File: src/rtl/fetch_stage.sv
// Instruction fetch stage: holds the PC, reads instruction memory combinationally
// and registers {valid, inst, pc, pcplus, inst_count, canary} into the FE latch.
module fetch_stage #(
  parameter int                        DBITS          = 32,
  parameter int                        IMEM_ADDR_BITS = 14,
  parameter logic [DBITS-1:0]          START_PC       = 32'h0000_0200,
  parameter int                        CANARY_WIDTH   = 4,
  parameter logic [CANARY_WIDTH-1:0]   CANARY_VALUE   = 4'hF
) (
  input  logic                                      clk,
  input  logic                                      reset,
  input  logic                                      stall_DE,
  input  logic                                      redirect_AGEX,
  input  logic [DBITS-1:0]                          target_AGEX,
  output logic [IMEM_ADDR_BITS-1:0]                 imem_addr,
  input  logic [31:0]                               imem_rdata,
  output logic [1+32+3*DBITS+CANARY_WIDTH-1:0]      FE_latch_out,
  output logic                                      misalign_err
);

  localparam int LATCH_W = 1 + 32 + 3 * DBITS + CANARY_WIDTH;

  // Valid semantics: FE_latch_out[MSB]=1 marks a real instruction for decode;
  // decode holds it off with stall_DE, and a valid=0 word is a bubble with all fields zero.
  logic [DBITS-1:0]   pc;
  logic [DBITS-1:0]   inst_count;
  logic [LATCH_W-1:0] fe_latch;
  logic               misalign;
  logic [DBITS-1:0]   pc_plus4;
  logic [DBITS-1:0]   count_plus1;

  assign pc_plus4    = pc + DBITS'(4);
  assign count_plus1 = inst_count + DBITS'(1);

  assign imem_addr    = pc[IMEM_ADDR_BITS+1:2];
  assign FE_latch_out = fe_latch;
  assign misalign_err = misalign;

  always_ff @(posedge clk) begin
    if (reset) begin
      pc         <= START_PC;
      inst_count <= '0;
      fe_latch   <= '0;
      misalign   <= 1'b0;
    end else if (redirect_AGEX) begin
      // Redirect wins over stall: squash the wrong-path fetch and drop the low bits.
      pc       <= {target_AGEX[DBITS-1:2], 2'b00};
      fe_latch <= '0;
      misalign <= misalign | (|target_AGEX[1:0]);
    end else if (!stall_DE) begin
      pc         <= pc_plus4;
      inst_count <= count_plus1;
      fe_latch   <= {1'b1, imem_rdata, pc, pc_plus4, count_plus1, CANARY_VALUE};
    end
  end

endmodule

File: config.mk
export PLATFORM = asap7
export DESIGN_NAME = fetch_stage
export DESIGN_NICKNAME = d
export VERILOG_FILES = /design/src/rtl/fetch_stage.sv
export SDC_FILE = /design/constraint.sdc
export NUM_CORES = 1
export LEC_CHECK = 0
export BUFFER_PORTS_ARGS = -buffer_cell BUFx4_ASAP7_75t_R
export CORE_AREA = 2.5 2.5 15.6 28.7
export CORNER = BC
export DETAILED_ROUTE_END_ITERATION = 8
export DIE_AREA = 0 0 18.1 31.2
export GPL_TIMING_DRIVEN = 0
export HOLD_SLACK_MARGIN = 6.0
export PLACE_DENSITY = 0.7
export REMOVE_ABC_BUFFERS = 1
export SLEW_MARGIN = 20
export SYNTH_ARGS = -nofsm -noshare
export SYNTH_HDL_FRONTEND = slang
export SYNTH_SLANG_ARGS = --single-unit
File: constraint.sdc
# times in ps, capacitances in fF
create_clock -name clk -period 245 [get_ports clk]
set_input_delay 12.25 -clock clk [delete_from_list [all_inputs] [get_ports clk]]
set_output_delay 12.25 -clock clk [all_outputs]
set_load 1 [all_outputs]
### Word level (Yosys, flattened, before mapping)

Cells that the tools add are included.

* flip-flop bits (word level): 198
* latch bits: 0
* RAM bits: 0
* memory bits (read-only): 0
* bits of input ports: 68
* output and inout bits: 148
* word-level logic and storage cells: 16
* memories kept: 0

* add/sub/neg operators: 2
* multipliers: 0
* div/mod/pow operators: 0
* magnitude comparators: 0
* equality and inequality tests: 1
* shift operators: 0
* mux-type cells: 2
* bitwise operators: 3
* reductions and logical operators: 3

Operators by type and width (number)
* 2-to-1 mux 32 bit: 2
* adder 32 x 1 -> 32 bit (second input constant): 1
* adder 32 x 3 -> 32 bit (second input constant): 1
* OR reduction 2 bit: 2
* != test 2 x 1 -> 1 bit (second input constant): 1
* NOT 1 bit: 2
* AND reduction 2 bit: 1
* bitwise OR 1 bit: 1

### Logic depth before layout (Yosys ltp)

* word-level depth: 3
* depth in mapped cells: 8
* mapped depth without buffers: 5

### Least setup slack after synthesis

No wires, ideal clock.

* path kind: reg-to-reg
* start: register inst_count[6]
* end: register inst_count[16]
* setup time: 15.0 ps
* arrival time: 209.3 ps
* required time: 230.0 ps
* slack: 20.6 ps
* stages on the path, launching flop included: 8
* path buffers: 2
* clock period less this slack: 224.4 ps
* cells stage by stage: DFFHQNx1 OR5x1 OR3x1 BUFx6f BUFx6f OR4x1 XOR2x2 AND2x2

* cells in the longest elaborated chain, start to end: 1

Ends and longest elaborated chain
* start: declaration: RTL line 26 `logic [DBITS-1:0] inst_count;`
* start signal: assignment: RTL line 52 `inst_count <= count_plus1;`
* adder 32 x 1 -> 32 bit: RTL line 33 `assign count_plus1 = inst_count + DBITS'(1);`

Every way passes these cells.
A chain may end at the register's enable or synchronous reset.

### Worst setup path in the final report

* start: input port redirect_AGEX
* end: register pc[29]

* cells in the longest elaborated chain, start to end: 1
* elaborated cells on any way between the ends: 2
* those cells by class: 1 x eq/ne; 1 x mux

Ends and longest elaborated chain
* start: declaration: RTL line 13 `input logic redirect_AGEX,`
* != test 2 x 1 -> 1 bit (no source line) / 2-to-1 mux 32 bit (equally long branches)
* end signal: assignment: RTL line 47 `pc <= {target_AGEX[DBITS-1:2], 2'b00};`
* end signal: assignment: RTL line 51 `pc <= pc_plus4;`
* end: declaration: RTL line 25 `logic [DBITS-1:0] pc;`

Parallel ways exist; a longest one is shown, timed or not.

==> results.json <==
{
  "grt_max_degree": 66,
  "synth_cells": 1074,
  "power_mw": 2.99,
  "rows": 96,
  "synth-warning-count": 1,
  "avgViaCountPerCell": 6.55,
  "setup.worst_path.class": "in -> reg",
  "fin_tns_setup_ps": -1.42,
  "skew_ps": 8.27,
  "setup_ws_ps": -1.42,
  "worstPathArrival_ps": 296,
  "die-area_um2": 565,
  "fin_util_pct": 52.2,
  "grt_pass1_vias": 9772,
  "fmax_mhz": 4060,
  "ys_types": 34,
  "cts_tree": "built",
  "drive_above_1_share_pct": 50.0,
  "place_hpwl_um": 2460,
  "diodes": 0,
  "syn_area_um2": 133,
  "clock_path_buffers": 2,
  "ioPinCount": 216,
  "place_congestion": 0.536,
  "syn_area_per_cell_um2": 0.124,
  "antenna_left": 0,
  "setup_viol": 1,
  "dieHeight_um": 31.2,
  "track_usage_pct": 7.46,
  "clk_pin_slew_ps": 12,
  "pwr_density_cell_nw_per_um2": 17000,
  "finalHoldViolations": 0,
  "yosysTopAreaCellShare_pct": 41.1,
  "clock_sinks": 188,
  "violations": "negative setup slack",
  "final_common_cell": "BUFx4",
  "worstMarginPinSlew_ps": 193,
  "start_util_pct": 39.5,
  "start_kind": "input pin",
  "hold_slack_ps": 9.50,
  "post-route-cell-area_um2": 176,
  "wl_per_cell_um": 2.24,
  "core-area_um2": 337,
  "port_buffers": 211,
  "grt_pass1_wl_um": 5370,
  "drt-total-wl_um": 3570,
  "status": "finished with violations",
  "drv_slew": 0,
  "crit_fanout": 38,
  "synth-main-ff-cell": "DFFHQNx1",
  "synth_top_area_cell": "DFFHQNx1",
  "maxCapViolCount": 0,
  "clk_latency_ps": 63,
  "drtIter0Drc": 152,
  "area_growth_pct": 32.1,
  "die_w_um": 18.1,
  "ys_seq_elements": 188,
  "numCtsBuffers": 17,
  "cp-end-kind": "flip-flop",
  "synth_area_leaders": "DFFHQNx1 (41%), OA211x2 (7.3%), INVx1 (5.5%)",
  "yosysSeqAreaShare_pct": 41.1,
  "nets": 1455,
  "first_pass_iters": 4,
  "dpl_cell_area_um2": 155,
  "p_leak_nw": 118,
  "drc_errors": 0,
  "layout_common_cells": "BUFx4 (211), DFFHQNx1 (182), INVx1 (166), BUFx2 (166), OA211x2 (83)",
  "ys_async_sr_fraction_pct": 0,
  "rsz0062_at_grt": "false",
  "vdd_drop_max_v": 0.00798,
  "fin_crit_sh_pct": 101,
  "vias": 10400,
  "relSlewSlack_pct": 39.8,
  "worstPathRequired_ps": 294,
  "cts-root-buf": "BUFx8",
  "period_needed_ps": 246,
  "hold_class": "in -> reg",
  "htree_levels": 4,
  "overflow": 0
}
==> per-layer routing <==
| metal | vias up | GRT usage [%] | routed length [um] |
|---|---|---|---|
| M1 | 4175 | - | - |
| M2 | 5636 | 15.1 | 1330 |
| M3 | 494 | 15.7 | 1780 |
| M4 | 113 | 3.05 | 318 |
| M5 | 0 | 2.31 | 134 |
| M6 | 0 | 0 | 0 |
| M7 | - | 0 | 0 |
==> cell usage after synthesis, types with 2 or more instances <==
library cell / number
AO221x1: 9
OA21x2: 45
BUFx2: 94
OA31x2: 2
NAND2x1: 74
OA211x2: 83
NOR3x1: 2
AND3x1: 41
NOR2x1: 27
AO22x1: 3
BUFx6f: 3
OR3x1: 51
AND2x2: 42
XNOR2x2: 17
XOR2x2: 11
OR5x1: 11
OR2x2: 59
INVx1: 168
AOI21x1: 20
AO21x1: 38
AOI22x1: 2
BUFx3: 5
DFFHQNx1: 188
AOI221x1: 4
AND4x1: 5
AOI211x1: 2
OAI21x1: 22
OR4x1: 27
AO32x1: 14
==> repair_timing <==
action / in CTS / in global routing
gates resized for setup: 9 / 5
setup buffers: 3 / 5
endpoints found under the setup margin: 73 / 17
cloned: 1 / 1
hold buffers: 164 / 2
hold endpoints to repair: 77 / 3
pin swaps: 4 / 2
==> through the flow <==
step	setup WS (ps)	std cells
6_report	-1.42	1591
5_1_grt	0.383	1591
4_1_cts	1.22	1583
3_5_place_dp	-75.7	1384
3_3_place_gp	-353	1378
2_1_floorplan	-42.8	975
==> sequential cells by signal, summed over array words and instances (netlist names) <==
signal        flops
pc               30
FE_latch_out    125
inst_count       32
misalign_err      1
==> cells by family after synthesis <==
logic type	after synthesis	share of synthesized area, %
buf+inv	270	11.3
compound gates	246	21.1
simple gates	341	23.1
other cells	1	0.0328
xor+xnor	28	3.37
flops	188	41.1
==> power by group <==
| part | switching, mW | leakage, nW | internal, mW |
|---|---|---|---|
| combinational | 0.161 | 78.9 | 0.228 |
| sequential | 0.0300 | 31.0 | 1.20 |
| clock | 0.523 | 7.67 | 0.848 |
| total | 0.714 | 118 | 2.28 |
==> worst max-delay path, cell delays in order <==
cell and delay (ps):
BUFx2 11, BUFx2 12, BUFx4 29, INVx1 93, AND2x2 47, AOI22x1 12, BUFx2 18, OAI22x1 8
BUFx2 17
==> path summary, 6_finish.rpt <==
path / from / endpoint / slack (ps) / depth (start not counted)
hold / removal: target_AGEX[31] / pc[31]$_SDFFE_PP0P_ / 10 / 5
setup reg to reg: inst_count[0]$_SDFFE_PP0P_ / inst_count[25]$_SDFFE_PP0P_ / 6 / 5
hold reg to reg: inst_count[29]$_SDFFE_PP0P_ / inst_count[29]$_SDFFE_PP0P_ / 41 / 1
setup / recovery: redirect_AGEX / pc[29]$_SDFFE_PP0P_ / -1 / 9
==> cell type report <==
type / count / area, um2
Fill cell: 1663 / 161
Multi-Input combinational cell: 617 / 63.9
Sequential cell: 188 / 54.9
Timing Repair Buffer: 391 / 36.3
Inverter: 168 / 7.39
Clock buffer: 23 / 7.00
Tap cell: 192 / 5.60
Clock inverter: 8 / 0.991
Tie cell: 4 / 0.175
(Power assumes the default switching activity.)
